File: config.mk
export PLATFORM = asap7
export DESIGN_NAME = alu_uart_sequencer
export DESIGN_NICKNAME = d
export VERILOG_FILES = /design/src/rtl/alu_uart_sequencer.sv
export SDC_FILE = /design/constraint.sdc
export NUM_CORES = 1
export LEC_CHECK = 0
export BUFFER_PORTS_ARGS = -buffer_cell BUFx4_ASAP7_75t_R
export CORE_AREA = 0.5 0.5 6.3 8.7
export CORNER = WC
export CTS_BUF_LIST = BUFx4_ASAP7_75t_R
export CTS_CLUSTER_SIZE = 10
export DETAILED_ROUTE_END_ITERATION = 8
export DIE_AREA = 0 0 6.8 9.2
export PLACE_DENSITY_LB_ADDON = 0.25
export SKIP_CTS_REPAIR_TIMING = 1
export SLEW_MARGIN = 0
export SYNTH_ARGS = -nofsm -noshare
export SYNTH_HDL_FRONTEND = slang
export SYNTH_SLANG_ARGS = --single-unit
File: constraint.sdc
# times in ps, capacitances in fF
create_clock -name clk -period 530 [get_ports clk]
set_input_delay 106 -clock clk [delete_from_list [all_inputs] [get_ports clk]]
set_output_delay 106 -clock clk [all_outputs]
set_load 2 [all_outputs]
File: src/rtl/alu_uart_sequencer.sv
// Byte-stream front end for the registered ALU: collects operand 1, operand 2 and opcode
// from the UART receiver, waits out the ALU latency and hands the result to the transmitter.
module alu_uart_sequencer #(
  parameter int NB_DATA     = 8,
  parameter int NB_OPCODE   = 6,
  parameter int ALU_LATENCY = 1
) (
  input  logic                 clk,
  input  logic                 rst,
  input  logic [NB_DATA-1:0]   i_rx_data,
  input  logic                 i_rx_done,
  input  logic [NB_DATA-1:0]   i_alu_result,
  input  logic                 i_tx_done,
  output logic [NB_DATA-1:0]   o_ope1,
  output logic [NB_DATA-1:0]   o_ope2,
  output logic [NB_OPCODE-1:0] o_opcode,
  output logic [NB_DATA-1:0]   o_tx_data,
  output logic                 o_tx_start,
  output logic                 o_busy,
  output logic                 o_drop
);

  typedef enum logic [2:0] {
    GET_OPE1,
    GET_OPE2,
    GET_OPCODE,
    WAIT_ALU,
    SEND,
    WAIT_TX
  } state_t;

  localparam logic [2:0] LAT = 3'(ALU_LATENCY);

  state_t     state;
  logic [2:0] lat_cnt;
  logic       busy_state;

  // Upper opcode-byte bits are intentionally discarded.
  logic unused_rx_hi;
  assign unused_rx_hi = ^i_rx_data[NB_DATA-1:NB_OPCODE];

  assign busy_state = (state == WAIT_ALU) || (state == SEND) || (state == WAIT_TX);

  // NOTE: all state and outputs are updated with non-blocking assignments so every
  // register samples pre-edge values; the one-cycle pulses default to 0 each edge.
  always_ff @(posedge clk or negedge rst) begin
    if (!rst) begin
      state      <= GET_OPE1;
      lat_cnt    <= '0;
      o_ope1     <= '0;
      o_ope2     <= '0;
      o_opcode   <= '0;
      o_tx_data  <= '0;
      o_tx_start <= 1'b0;
      o_busy     <= 1'b0;
      o_drop     <= 1'b0;
    end else begin
      o_tx_start <= 1'b0;
      o_drop     <= i_rx_done && busy_state;

      case (state)
        GET_OPE1: begin
          if (i_rx_done) begin
            o_ope1 <= i_rx_data;
            state  <= GET_OPE2;
          end
        end
        GET_OPE2: begin
          if (i_rx_done) begin
            o_ope2 <= i_rx_data;
            state  <= GET_OPCODE;
          end
        end
        GET_OPCODE: begin
          if (i_rx_done) begin
            o_opcode <= i_rx_data[NB_OPCODE-1:0];
            lat_cnt  <= '0;
            o_busy   <= 1'b1;
            state    <= WAIT_ALU;
          end
        end
        WAIT_ALU: begin
          // Counter value k on the edge N+1+k after opcode capture.
          if (lat_cnt == LAT) begin
            o_tx_data  <= i_alu_result;
            o_tx_start <= 1'b1;
            state      <= SEND;
          end else begin
            lat_cnt <= lat_cnt + 3'd1;
          end
        end
        SEND: begin
          state <= WAIT_TX;
        end
        WAIT_TX: begin
          if (i_tx_done) begin
            o_busy <= 1'b0;
            state  <= GET_OPE1;
          end
        end
        default: begin
          o_busy <= 1'b0;
          state  <= GET_OPE1;
        end
      endcase
    end
  end

endmodule

# --- Yosys cells after proc, flatten, opt, wreduce, memory -nomap -nowiden ---
# Cells that the tools add are included.
totals:
  register_bits: 39
  input_bits: 20
  out_inout_bits: 33
  wordCells: 50
op_classes:
  n_addsub: 1
  n_eq_ne: 12
  muxes: 14
  n_bitwise: 1
  reduce_logical: 13
ops:
  columns: ["cell", "count"]
  rows:
  - ["2-to-1 mux 3 bit", 7]
  - ["case mux 3 bit (6 select lines)", 1]
  - ["!= test 2 bit, second input constant", 5]
  - ["AND reduction 2 bit", 4]
  - ["equality test 3 x 1 -> 1 bit, second input constant", 2]
  - ["equality test 3 x 2 -> 1 bit, second input constant", 2]
  - ["equality test 3 bit, second input constant", 2]
  - ["case mux 3 bit (2 select lines)", 1]
  - ["AND reduction 3 bit", 2]
  - ["AND reduction 5 bit", 1]
  - ["2-to-1 mux 1 bit", 4]
  - ["OR reduction 4 bit", 1]
  - ["adder 3 x 1 -> 3 bit, second input constant", 1]
  - ["logical NOT 3 bit", 1]
  - ["case mux 1 bit (3 select lines)", 1]
  - ["logical OR 1 bit", 2]
  - ["!= test 2 x 1 -> 1 bit, second input constant", 1]
  - ["nonzero test 2 bit", 1]
  - ["logical AND 1 bit", 1]
  - ["NOT 1 bit", 1]

# --- Logic depth before layout (Yosys ltp) ---
# Gate-level depths: netlist of the first run.
depth:
  ltp_word: 4
  mapped_depth: 6
  mapped_depth_nobuf: 4

# --- Least setup slack after synthesis of the first run ---
# Ideal clock, no wire load.
synth_path:
  path_type: "register to register"
  start: "register state[0]"
  end: "register o_ope2[3]"
  setup_ps: 34.1
  t_arrival_ps: 330.0
  t_required_ps: 495.9
  slack_ps: 165.9
  stages_incl_launch_ff: 6
  path_buffers: 2
  period_less_slack_ps: 364.1
  cell_sequence: "DFFASRHQNx1 -> INVx1 -> AND4x1 -> BUFx2 -> BUFx3 -> OA21x2"
synth_via:
  elab_chain_len: 2
synth_rtl:
  columns: ["item", "line", "rtl"]
  rows:
  - ["from (decl)", "34", "state_t state;"]
  - ["from (signal assigned)", "48", "state <= GET_OPE1;"]
  - ["from (signal assigned)", "65", "state <= GET_OPE2;"]
  - ["from (signal assigned)", "71", "state <= GET_OPCODE;"]
  - ["equality test 3 x 1 -> 1 bit", "61", "case (state)"]
  - ["AND reduction 2 bit (no source line)", null, null]
  - ["to (signal assigned)", "70", "o_ope2 <= i_rx_data;"]
  - ["to (decl)", "15", "output logic [NB_DATA-1:0] o_ope2,"]
# No other way between the ends.
# A chain may end at the register's enable or synchronous reset.

# --- Final worst setup path of the first run ---
layout_path:
  start: "register state[1]"
  end: "register o_tx_data[0]"
layout_via:
  elab_chain_len: 2
layout_rtl:
  columns: ["item", "line", "rtl"]
  rows:
  - ["equality test 3 x 2 -> 1 bit", "61", null]
  - ["AND reduction 2 bit (no source line)", null, null]
  - ["to (signal assigned)", "85", "o_tx_data <= i_alu_result;"]
  - ["to (decl)", "17", "output logic [NB_DATA-1:0] o_tx_data,"]
# No other way between the ends.

==> metrics.md, run 1 <==
| Metric | Value |
|---|---|
| Status | `complete, no violations` |
| Post-synth top area share | `between 50% and 60%` |
| Worst path cell trace | `OR2x2 -> OR5x1 -> INVx4 -> AO21x2` |
| Clock Latency Late Sink | `slightly below 80 ps` |
| Post-route insts no fill | `331` |
| Minimum clock period | `between 400 and 500 ps` |
| Leading area contributor after synthesis | `DFFASRHQNx1` |
| # IOs | `53` |
| Top cells by instance count after synthesis | `INVx1, DFFASRHQNx1, AO21x1` |
| Kind of critical path | `reg2reg` |
| Antenna cells | `0` |
| # fillers | `between 200 and 300` |
| Most frequent cell after synthesis | `INVx1` |
| Worst Hold Slack | `roughly 45 ps` |
| Number of routed nets with antenna violations | `0` |
| Area of the die | `62.6 sq um` |
| Slew HR | `a little under a third` |
| Logic pwr share | `around 50%` |
| P_sw | `about 0.00012 W` |
| Initial Util | `a little under three fifths` |
| Synth Register Bits | `39` |
| Num CTS Buffers | `5` |
| Detailed-route via count | `between 1500 and 2000` |
| GRT Total Usage | `9.15%` |
| Synth Flop Type | `DFFASRHQNx1` |
| Post-synthesis compound-gate area fraction | `14.1%` |
| RSZ-0062 raised after global routing | `no` |
| Seq/Total Area, Yosys | `56.8%` |
| Critical Path AT | `about 470 ps` |
| CP max FO | `10` |
| Die Wd | `6.80 microns` |
| Library cells used by synthesis | `22` |
| Iteration-0 DRC Markers | `38` |
| Synthesized area | `~26 sq um` |
| # DRC | `0` |
| GR Overflow Total | `0` |
| Actual slew at the worst max-slew pin | `~220 ps` |
| Crit end category | `register` |
| VDD IR-drop max | `between 4 and 5 mV` |
| Final Max Slew Viols | `0` |
| Top cells by area, synth | `DFFASRHQNx1, AO21x1, NOR2x1` |
| Clock Skew | `between 4 and 5 ps` |
| Drt total wl | `420 microns` |
| Vias in the first global route | `between 1500 and 2000` |
| Gpl congestion | `approximately 0.51` |
| Finish-stage setup viols | `0` |
| Iteration count of the initial detailed-routing pass | `3` |
| Flop pwr share | `between 30% and 40%` |
| Worst path required time | `around 580 ps` |
| First-pass GRT wire length | `721 microns` |
| Internal power | `around 0.00023 W` |
| Slowest-stage cell, CP | `DFFASRHQNx1` |
| Sw Share | `around a third` |
| Async set or reset register ratio after synthesis | `100%` |
| Fin. Hold Viols | `0` |
| Final instance area | `approximately 35 sq um` |
| Adder-Cell Fraction of Synth Area | `0%` |
| Share of cells above drive strength 1 | `30.6%` |
| Layout Nets | `around 290` |
| Drt wl/cell | `1.27 microns` |
| Critical Path Source Type | `register` |
| Period Utilization, post-route | `between 70% and 80%` |
| Placed insts | `between 300 and 400` |
| Critical Path Max Stage Delay | `135 ps` |
| CTS clk-pin slew, worst paths | `about 33 ps` |
| DR vias/cell | `between 5 and 6` |
| Post-synthesis simple-gate area fraction | `18.4%` |
| Main combinational cell family by area after synthesis | `simple AND/OR/NAND/NOR gates` |
| CTS max path bufs | `2` |
| Post-Synthesis Cells | `182` |
| Post-DP HPWL | `around 330 microns` |
| Setup TNS | `0 ps` |
| TritonCTS Sinks | `39` |
| Ys Warns | `1` |
| Site Rows | `30` |
| Area Overhead vs Synth | `33.2%` |
| Largest net degree at the start of global routing | `40` |
| Clock share of power | `between 10% and 20%` |
| Post-synthesis xor/xnor area fraction | `0.616%` |
| Pleak | `about 330 nW` |
| Hold/Removal Path Class | `in2async` |
| CP delay by family, top | `simple AND/OR/NAND/NOR gates` |
| Die Y-Extent | `around 9 microns` |
| Syn Area/Cell | `around 0.14 sq um` |
| Max-cap violations | `0` |
| Cell Area, Placed | `approximately 34 sq um` |
| Core footprint | `approximately 46 sq um` |
| Clock root cell | `BUFx4` |
| # H-tree levels | `2` |
| Fmax | `approximately 2400 MHz` |
| PortBufs | `between 50 and 60` |
| Critical path buffer and inverter count | `1` |
| CTS tree | `built` |
| Power per cell area | `9910 nW/um^2` |
[metrics by stage]
stage	utilization, %	total power (W)	setup WS (ps)
6_report	74.8	0.000343	106
3_3_place_gp	73.3	0.000305	118
2_1_floorplan	-	0.000253	166
3_5_place_dp	73.3	0.000308	111
4_1_cts	74.8	0.000345	107
5_1_grt	74.8	0.000356	95.9
[area by class of cell]
type                       count  area [sq um]  share of cell area (%)
tie                           39          1.71                    4.92
tap                           60          1.75                    5.05
multi-input combinational     93          8.60                    24.8
clock buffer                   6         0.612                    1.77
sequential                    39          14.8                    42.6
clock inverter                 1        0.0729                   0.210
inverter                      41          1.84                    5.30
timing repair buffer          52          5.31                    15.3
[sequential cells by signal, indices dropped and copies added (netlist names)]
register    cells
o_tx_start      1
o_ope1          8
lat_cnt         3
o_tx_data       8
o_ope2          8
o_drop          1
o_opcode        6
state           3
o_busy          1
[power by group through the flow]
stage	combinational, W	sequential (W)	clock, W
2_1_floorplan	0.000121	0.000131	0
3_3_place_gp	0.000170	0.000135	0
3_5_place_dp	0.000172	0.000136	0
4_1_cts	0.000173	0.000134	0.0000377
5_1_grt	0.000180	0.000136	0.0000399
6_report	0.000172	0.000134	0.0000373
[kinds of logic after synthesis]
group                  count (synthesis)
buffers and inverters                 49
other                                  1
AO/OA/AOI/OAI                         39
flip-flops                            39
AND/OR/NAND/NOR                       53
XOR/XNOR                               1
[final timing paths]
| check | start | endpoint | slack (ps) | cells past startpoint |
|---|---|---|---|---|
| max | state[1] | o_tx_data[0] | 106 | 4 |
| min | rst | o_opcode[0] | 45 | 1 |
| max reg2reg | state[1] | o_tx_data[0] | 106 | 4 |
| min reg2reg | lat_cnt[1] | lat_cnt[1] | 90 | 1 |
| max in group asynchronous | rst | o_tx_data[6] | 444 | 1 |
| min in group clk | i_rx_data[7] | o_ope2[7] | 67 | 2 |
[placed cells by master, fill, tap and decap left out, types with 4 or more instances in the layout]
cell         instances
INVx1               40
TIEHIx1             39
AND4x1               4
AO21x2               8
OR3x1                4
AO21x1              26
DFFASRHQNx1         39
NOR2x1              23
AND2x2              10
BUFx4               58
[routing by layer]
| metal | GRT usage [%] | part of all wire, % | routed length (microns) | vias to the layer above |
|---|---|---|---|---|
| M4 | 2.55 | 7.6 | 32 | 33 |
| M5 | 3.46 | 3.8 | 16 | 0 |
| M3 | 19.2 | 54 | 226 | 103 |
| M6 | 0 | 0 | 0 | 0 |
| M1 | - | - | - | 699 |
| M7 | 0 | 0 | 0 | - |
| M2 | 19.7 | 35 | 145 | 904 |
No activity file was read; power rests on OpenSTA's default activity.
==> run 2: changes to the inputs <==
--- a/config.mk
+++ b/config.mk
@@ -5,13 +5,14 @@
 export SDC_FILE = /design/constraint.sdc
 export NUM_CORES = 1
 export LEC_CHECK = 0
+export ABC_AREA = 1
 export BUFFER_PORTS_ARGS = -buffer_cell BUFx4_ASAP7_75t_R
-export CORE_AREA = 0.5 0.5 6.3 8.7
+export CORE_AREA = 0.5 0.5 6.8 9.4
 export CORNER = WC
 export CTS_BUF_LIST = BUFx4_ASAP7_75t_R
 export CTS_CLUSTER_SIZE = 10
 export DETAILED_ROUTE_END_ITERATION = 8
-export DIE_AREA = 0 0 6.8 9.2
+export DIE_AREA = 0 0 7.3 9.9
 export PLACE_DENSITY_LB_ADDON = 0.25
 export SKIP_CTS_REPAIR_TIMING = 1
 export SLEW_MARGIN = 0
==> constraint.sdc (replaced) <==
# times in ps, capacitances in fF
create_clock -name clk -period 390 [get_ports clk]
set_input_delay 78 -clock clk [delete_from_list [all_inputs] [get_ports clk]]
set_output_delay 78 -clock clk [all_outputs]
set_load 2 [all_outputs]
==> metrics.md, run 2 <==
| Metric | Value |
|---|---|
| Slew HR | `55.7% (+25 points)` |
| Most Frequent Cell on Critical Path | `NOR2x2` |
| Worst Hold Slack | `18.5 ps (-26.5 ps)` |
| Synthesized area | `29.2 sq um (+12%)` |
| Largest registers | `o_ope1 (8), o_ope2 (8), o_tx_data (8)` |
| Iteration-0 DRC Markers | `45 (+18%)` |
| GR Overflow Total | `0 (unchanged)` |
| Drt total wl | `461 microns (+9.8%)` |
| Layout Nets | `323 (+11%)` |
| Clock Latency Late Sink | `79 ps (about the same)` |
| Num CTS Buffers | `5 (unchanged)` |
| CTS max path bufs | `2 (unchanged)` |
| Power per cell area | `13100 nW/um^2 (+32%)` |
| Actual slew at the worst max-slew pin | `142 ps (-78.6 ps)` |
| Ys Warns | `1 (unchanged)` |
| Syn Area/Cell | `0.142 sq um (-0.76%)` |
| Leading area contributor after synthesis | `DFFASRHQNx1` |
| CTS tree | `built` |
| Iteration count of the initial detailed-routing pass | `2 (-1)` |
| Pleak | `374 nW (+13%)` |
| Cell Area, Placed | `37.5 sq um (+10%)` |
| Area Overhead vs Synth | `31.2%` |
| Critical Path Max Stage Delay | `138 ps (+3 ps)` |
| Synth Flop Type | `DFFASRHQNx1` |
| Most common cell after layout, fill and taps aside | `BUFx4` |
| Worst path cell trace | `INVx4 -> NOR2x2 -> NAND2x2 -> NOR2x2 -> NOR2x1 -> AO21x1` |
| Die Y-Extent | `9.90 microns (+7.6%)` |
| Die Wd | `7.30 microns (+7.4%)` |
| RSZ-0062 raised after global routing | `no` |
| Gpl congestion | `0.500 (-1.4%)` |
| Critical Path AT | `422 ps (-52 ps)` |
| Async set or reset register ratio after synthesis | `100% (unchanged)` |
| Top cells by area, synth | `DFFASRHQNx1, NOR2x1, AO21x1` |
| Minimum clock period | `371 ps (-52.9 ps)` |
| Register Area | `14.8 sq um (unchanged)` |
| Seq/Total Area, Yosys | `50.6% (-6.2 points)` |
| CTS clk-pin slew, worst paths | `33 ps (about the same)` |
| First-pass GRT wire length | `790 microns (+9.6%)` |
| Synth Register Bits | `39 (unchanged)` |
| Number of routed nets with antenna violations | `0 (unchanged)` |
| Clock Skew | `4.37 ps (-0.558 ps)` |
| Most frequent cell after synthesis | `INVx1` |
| Initial Util | `54.5% (-1.6 points)` |
| Finish-stage setup viols | `0 (unchanged)` |
| Final Max Slew Viols | `0 (unchanged)` |
| TritonCTS Sinks | `39 (unchanged)` |
| Most frequent cells in the layout | `BUFx4, INVx1, DFFASRHQNx1, TIEHIx1, NOR2x1` |
| Post-DP HPWL | `363 microns (+11%)` |
| DR vias/cell | `5.17 (-1.6%)` |
| VDD IR-drop max | `2.32 mV (-50%)` |
| CP max FO | `17 (+7)` |
| Antenna cells | `0 (unchanged)` |
| Top cells by instance count after synthesis | `INVx1, DFFASRHQNx1, NOR2x1` |
| Detailed-route via count | `1902 (+9.4%)` |
| Critical Path Source Type | `register` |
| Hold/Removal Path Class | `in2async` |
| GRT Total Usage | `8.71% (-0.44 points)` |
| # DRC | `0 (unchanged)` |
| Max-cap violations | `0 (unchanged)` |
| Area of the multi-input gates | `10.9 sq um (+27%)` |
| Area of the die | `72.3 sq um (+16%)` |
| Layout Utilization | `71.5% (-3.3 points)` |
| Library cells used by synthesis | `25 (+14%)` |
| Clock root cell | `BUFx4` |
| Site Rows | `32 (+6.7%)` |
| PortBufs | `52 (unchanged)` |
| Post-synth top area share | `50.6% (-6.2 points)` |
| Largest net degree at the start of global routing | `40 (unchanged)` |
| Fin. Hold Viols | `0 (unchanged)` |
| Setup TNS | `0 ps (unchanged)` |
| # H-tree levels | `2 (unchanged)` |
| Crit end category | `register` |
| Status | `complete, no violations` |
| Fmax | `2700 MHz (+14%)` |
| Period Utilization, post-route | `95.0% (+15 points)` |
| Worst path required time | `442 ps (-139 ps)` |
| Core footprint | `53.7 sq um (+16%)` |
| Vias in the first global route | `1896 (+12%)` |
| Kind of critical path | `reg2reg` |
| Share of cells above drive strength 1 | `28.0% (-2.7 points)` |
| Post-Synthesis Cells | `206 (+13%)` |
| Final instance area | `38.3 sq um (+11%)` |
| # fillers | `296 (+17%)` |
| Slowest-stage cell, CP | `DFFASRHQNx1` |
| Power, Total | `0.000501 W (+46%)` |
| # IOs | `53 (unchanged)` |
| Drt wl/cell | `1.25 microns (-1.3%)` |
[run 2: cell types whose count changed after synthesis, sizes merged, moves of 4 or more]
cell,previous run,this run
NOR2,23,39
NAND2,2,12
AND2,10,1
INV,41,49
OAI21,3,8
AND4,4,0
NAND3,0,4
[run 2: per-stage QoR]
| step | cells | worst slack, ps |
|---|---|---|
| global placement | 359 | 16.2 |
| global route | 368 | 5.67 |
| finish | 368 | 19.3 |
| floorplan | 244 | 25.9 |
| CTS | 367 | 7.73 |
| detailed placement | 359 | 9.07 |
[run 2: layer usage]
metal	wire length (microns)	vias up	GRT usage, %
M7	0	-	0
M6	0	0	0
M5	26	0	4.08
M4	31	36	2.29
M3	250	102	18.1
M2	152	996	18.3
M1	-	768	-
[run 2: critical path, delay by kind of cell (launching register included)]
kind	cells	cell delay, ps
buffers and inverters	1	28
AOI/OAI and AO/OA	1	29
DFF	1	138
and+or+nand+nor	4	144
[run 2: path summary, 6_finish.rpt]
path | to | slack (ps) | cells past startpoint | from
worst max-delay path | o_tx_data[1] | 19 | 6 | state[2]
worst min-delay path | lat_cnt[2] | 18 | 1 | rst
worst max register to register | o_tx_data[1] | 19 | 6 | state[2]
worst min register to register | o_busy | 95 | 3 | o_busy
max in group asynchronous | o_ope2[3] | 328 | 1 | rst
min in group clk | o_tx_data[7] | 36 | 2 | i_alu_result[7]
[run 2: logic make-up (layout without fill, tap and decap cells)]
kind of cell	Yosys count	in the layout	share of synthesized area, %
flip-flops	39	39	50.6
AND/OR/NAND/NOR	61	61	21.4
buffers and inverters	58	118	11.8
AO/OA/AOI/OAI	46	46	15.5
other	1	39	0.150
XOR/XNOR	1	1	0.549
[run 2: layout make-up]
type | count | area share, %
Tie cell | 39 | 4.45
Sequential cell | 39 | 38.6
Multi-Input combinational cell | 108 | 28.6
Tap cell | 64 | 4.87
Clock inverter | 3 | 0.494
Clock buffer | 5 | 1.33
Timing Repair Buffer | 61 | 16.0
Inverter | 49 | 5.74
[run 2: report_power, final]
part / switching (W) / internal, W
registers: 0.0000219 / 0.000148
clock network: 0.0000298 / 0.0000200
logic: 0.000144 / 0.000136
==> run 3: changes to the inputs <==
==> constraint.sdc (replaced) <==
# times in ps, capacitances in fF
create_clock -name clk -period 370 [get_ports clk]
set_input_delay 74 -clock clk [delete_from_list [all_inputs] [get_ports clk]]
set_output_delay 74 -clock clk [all_outputs]
set_load 2 [all_outputs]
==> metrics.md, run 3 (synthesis gave the netlist of run 2 again) <==
| Metric | Value |
|---|---|
| Slew HR | `55.6% (about the same)` |
| Share of cells above drive strength 1 | `29.8% (+1.8 points)` |
| Worst path required time | `423 ps (-19 ps)` |
| PortBufs | `52 (unchanged)` |
| Area of the die | `72.3 sq um (unchanged)` |
| Iteration count of the initial detailed-routing pass | `2 (unchanged)` |
| Slowest-stage cell, CP | `DFFASRHQNx1` |
| GR Overflow Total | `0 (unchanged)` |
| Power per cell area | `13800 nW/um^2 (+5.4%)` |
| Core footprint | `53.7 sq um (unchanged)` |
| GRT Total Usage | `8.95% (+0.24 points)` |
| CP delay by family, top | `buffers and inverters` |
| Fin. Hold Viols | `0 (unchanged)` |
| Post-route insts no fill | `376 (+2.2%)` |
| Crit end category | `register` |
| Critical path buffer and inverter count | `3 (+2)` |
| Clock root cell | `BUFx4` |
| R2R setup slack | `15 ps (-5 ps)` |
| CTS clk-pin slew, worst paths | `34 ps (about the same)` |
| Antenna cells | `0 (unchanged)` |
| TritonCTS Sinks | `39 (unchanged)` |
| Vias in the first global route | `1870 (-1.4%)` |
| Fmax | `2810 MHz (+4.3%)` |
| Critical Path AT | `408 ps (-14 ps)` |
| VDD IR-drop max | `2.89 mV (+25%)` |
| Most common cell after layout, fill and taps aside | `BUFx4` |
| Pleak | `385 nW (+2.8%)` |
| Die Wd | `7.30 microns (unchanged)` |
| Die Y-Extent | `9.90 microns (unchanged)` |
| Area Overhead vs Synth | `33.3%` |
| Number of routed nets with antenna violations | `0 (unchanged)` |
| Most frequent cells in the layout | `BUFx4, INVx1, DFFASRHQNx1, TIEHIx1, NOR2x1` |
| CP max FO | `16 (-1)` |
| Critical Path Max Stage Delay | `110 ps (-29 ps)` |
| Worst path cell trace | `BUFx6f -> BUFx2 -> OR3x1 -> BUFx5 -> NOR2x1 -> AO21x2` |
| CTS tree | `built` |
| DR vias/cell | `5.22 (+1.1%)` |
| Actual slew at the worst max-slew pin | `142 ps (+0.0887 ps)` |
| # IOs | `53 (unchanged)` |
| Drt total wl | `476 microns (+3.3%)` |
| Post-DP HPWL | `373 microns (+2.8%)` |
| Kind of critical path | `reg2reg` |
| CTS max path bufs | `2 (unchanged)` |
| Num CTS Buffers | `5 (unchanged)` |
| Status | `complete, no violations` |
| Clock Latency Late Sink | `79 ps (about the same)` |
| Initial Util | `54.5% (unchanged)` |
| Placed insts | `363 (+1.1%)` |
| Finish-stage setup viols | `0 (unchanged)` |
| Layout Nets | `331 (+2.5%)` |
| Gpl congestion | `0.504 (+0.78%)` |
| Power, Total | `0.000536 W (+7.2%)` |
| Detailed-route via count | `1964 (+3.3%)` |
| Layout Utilization | `72.6% (+1.2 points)` |
| Largest registers | `o_ope1 (8), o_ope2 (8), o_tx_data (8)` |
| Critical Path Source Type | `register` |
| Clock Skew | `5.41 ps (+1.04 ps)` |
| Iteration-0 DRC Markers | `63 (+40%)` |
| Drt wl/cell | `1.27 microns (+1.1%)` |
| # DRC | `0 (unchanged)` |
| First-pass GRT wire length | `794 microns (+0.51%)` |
| Max-cap violations | `0 (unchanged)` |
| Period Utilization, post-route | `96.0% (+0.98 points)` |
| Site Rows | `32 (unchanged)` |
| Minimum clock period | `355 ps (-15.4 ps)` |
| Hold/Removal Path Class | `in2async` |
| Final Max Slew Viols | `0 (unchanged)` |
| Largest net degree at the start of global routing | `40 (unchanged)` |
| # H-tree levels | `2 (unchanged)` |
| RSZ-0062 raised after global routing | `no` |
run 3: changes by cell type in the layout (fill, tap and decap cells not counted), sizes merged:
cell / change
BUF: +7
NOR2: +1
run 3: cell type report:
cell class	instances	area [sq um]
clock buffer	5	0.510
fill	290	14.7
inverter	49	2.20
clock inverter	3	0.190
tap	64	1.87
tie	39	1.71
multi-input combinational	109	11.1
sequential	39	14.8
timing repair buffer	68	6.62
run 3: metal layers:
metal	vias to the layer above	GRT usage (%)	wire (microns)
M7	-	0	0
M2	1036	18.4	160
M4	37	2.05	35
M1	785	-	-
M3	106	19.2	254
M6	0	0	0
M5	0	4.02	25
run 3: path summary, 6_finish.rpt:
| path | start | to | depth (start not counted) |
|---|---|---|---|
| hold / removal | rst | o_tx_data[0] | 1 |
| hold reg to reg | o_busy | o_busy | 3 |
| setup reg to reg | state[0] | o_ope2[6] | 6 |
| min in group clk | i_alu_result[7] | o_tx_data[7] | 2 |
| max in group asynchronous | rst | state[1] | 1 |
| setup / recovery | state[0] | o_ope2[6] | 6 |
run 3: power breakdown:
group          internal, W  switching, W
clock            0.0000211     0.0000314
combinational     0.000148      0.000157
sequential        0.000156     0.0000218
total             0.000326      0.000211
run 3: through the flow:
step	hold WS, ps	TNS (ps)	cell area [sq um]	setup slack (ps)
global route	12.7	0	39.0	0.736
detailed placement	98.3	-2.47	37.7	-1.45
global placement	96.1	0	37.7	3.16
finish	14.2	0	39.0	14.7
CTS	17.0	-29.7	38.4	-4.72
floorplan	45.8	0	30.9	5.95
run 3: worst register-to-register path: cells and delay by family (launching register included):
kind	cells	stage delay [ps]
compound gates	1	26
simple gates	2	66
flops	1	110
buf+inv	3	127
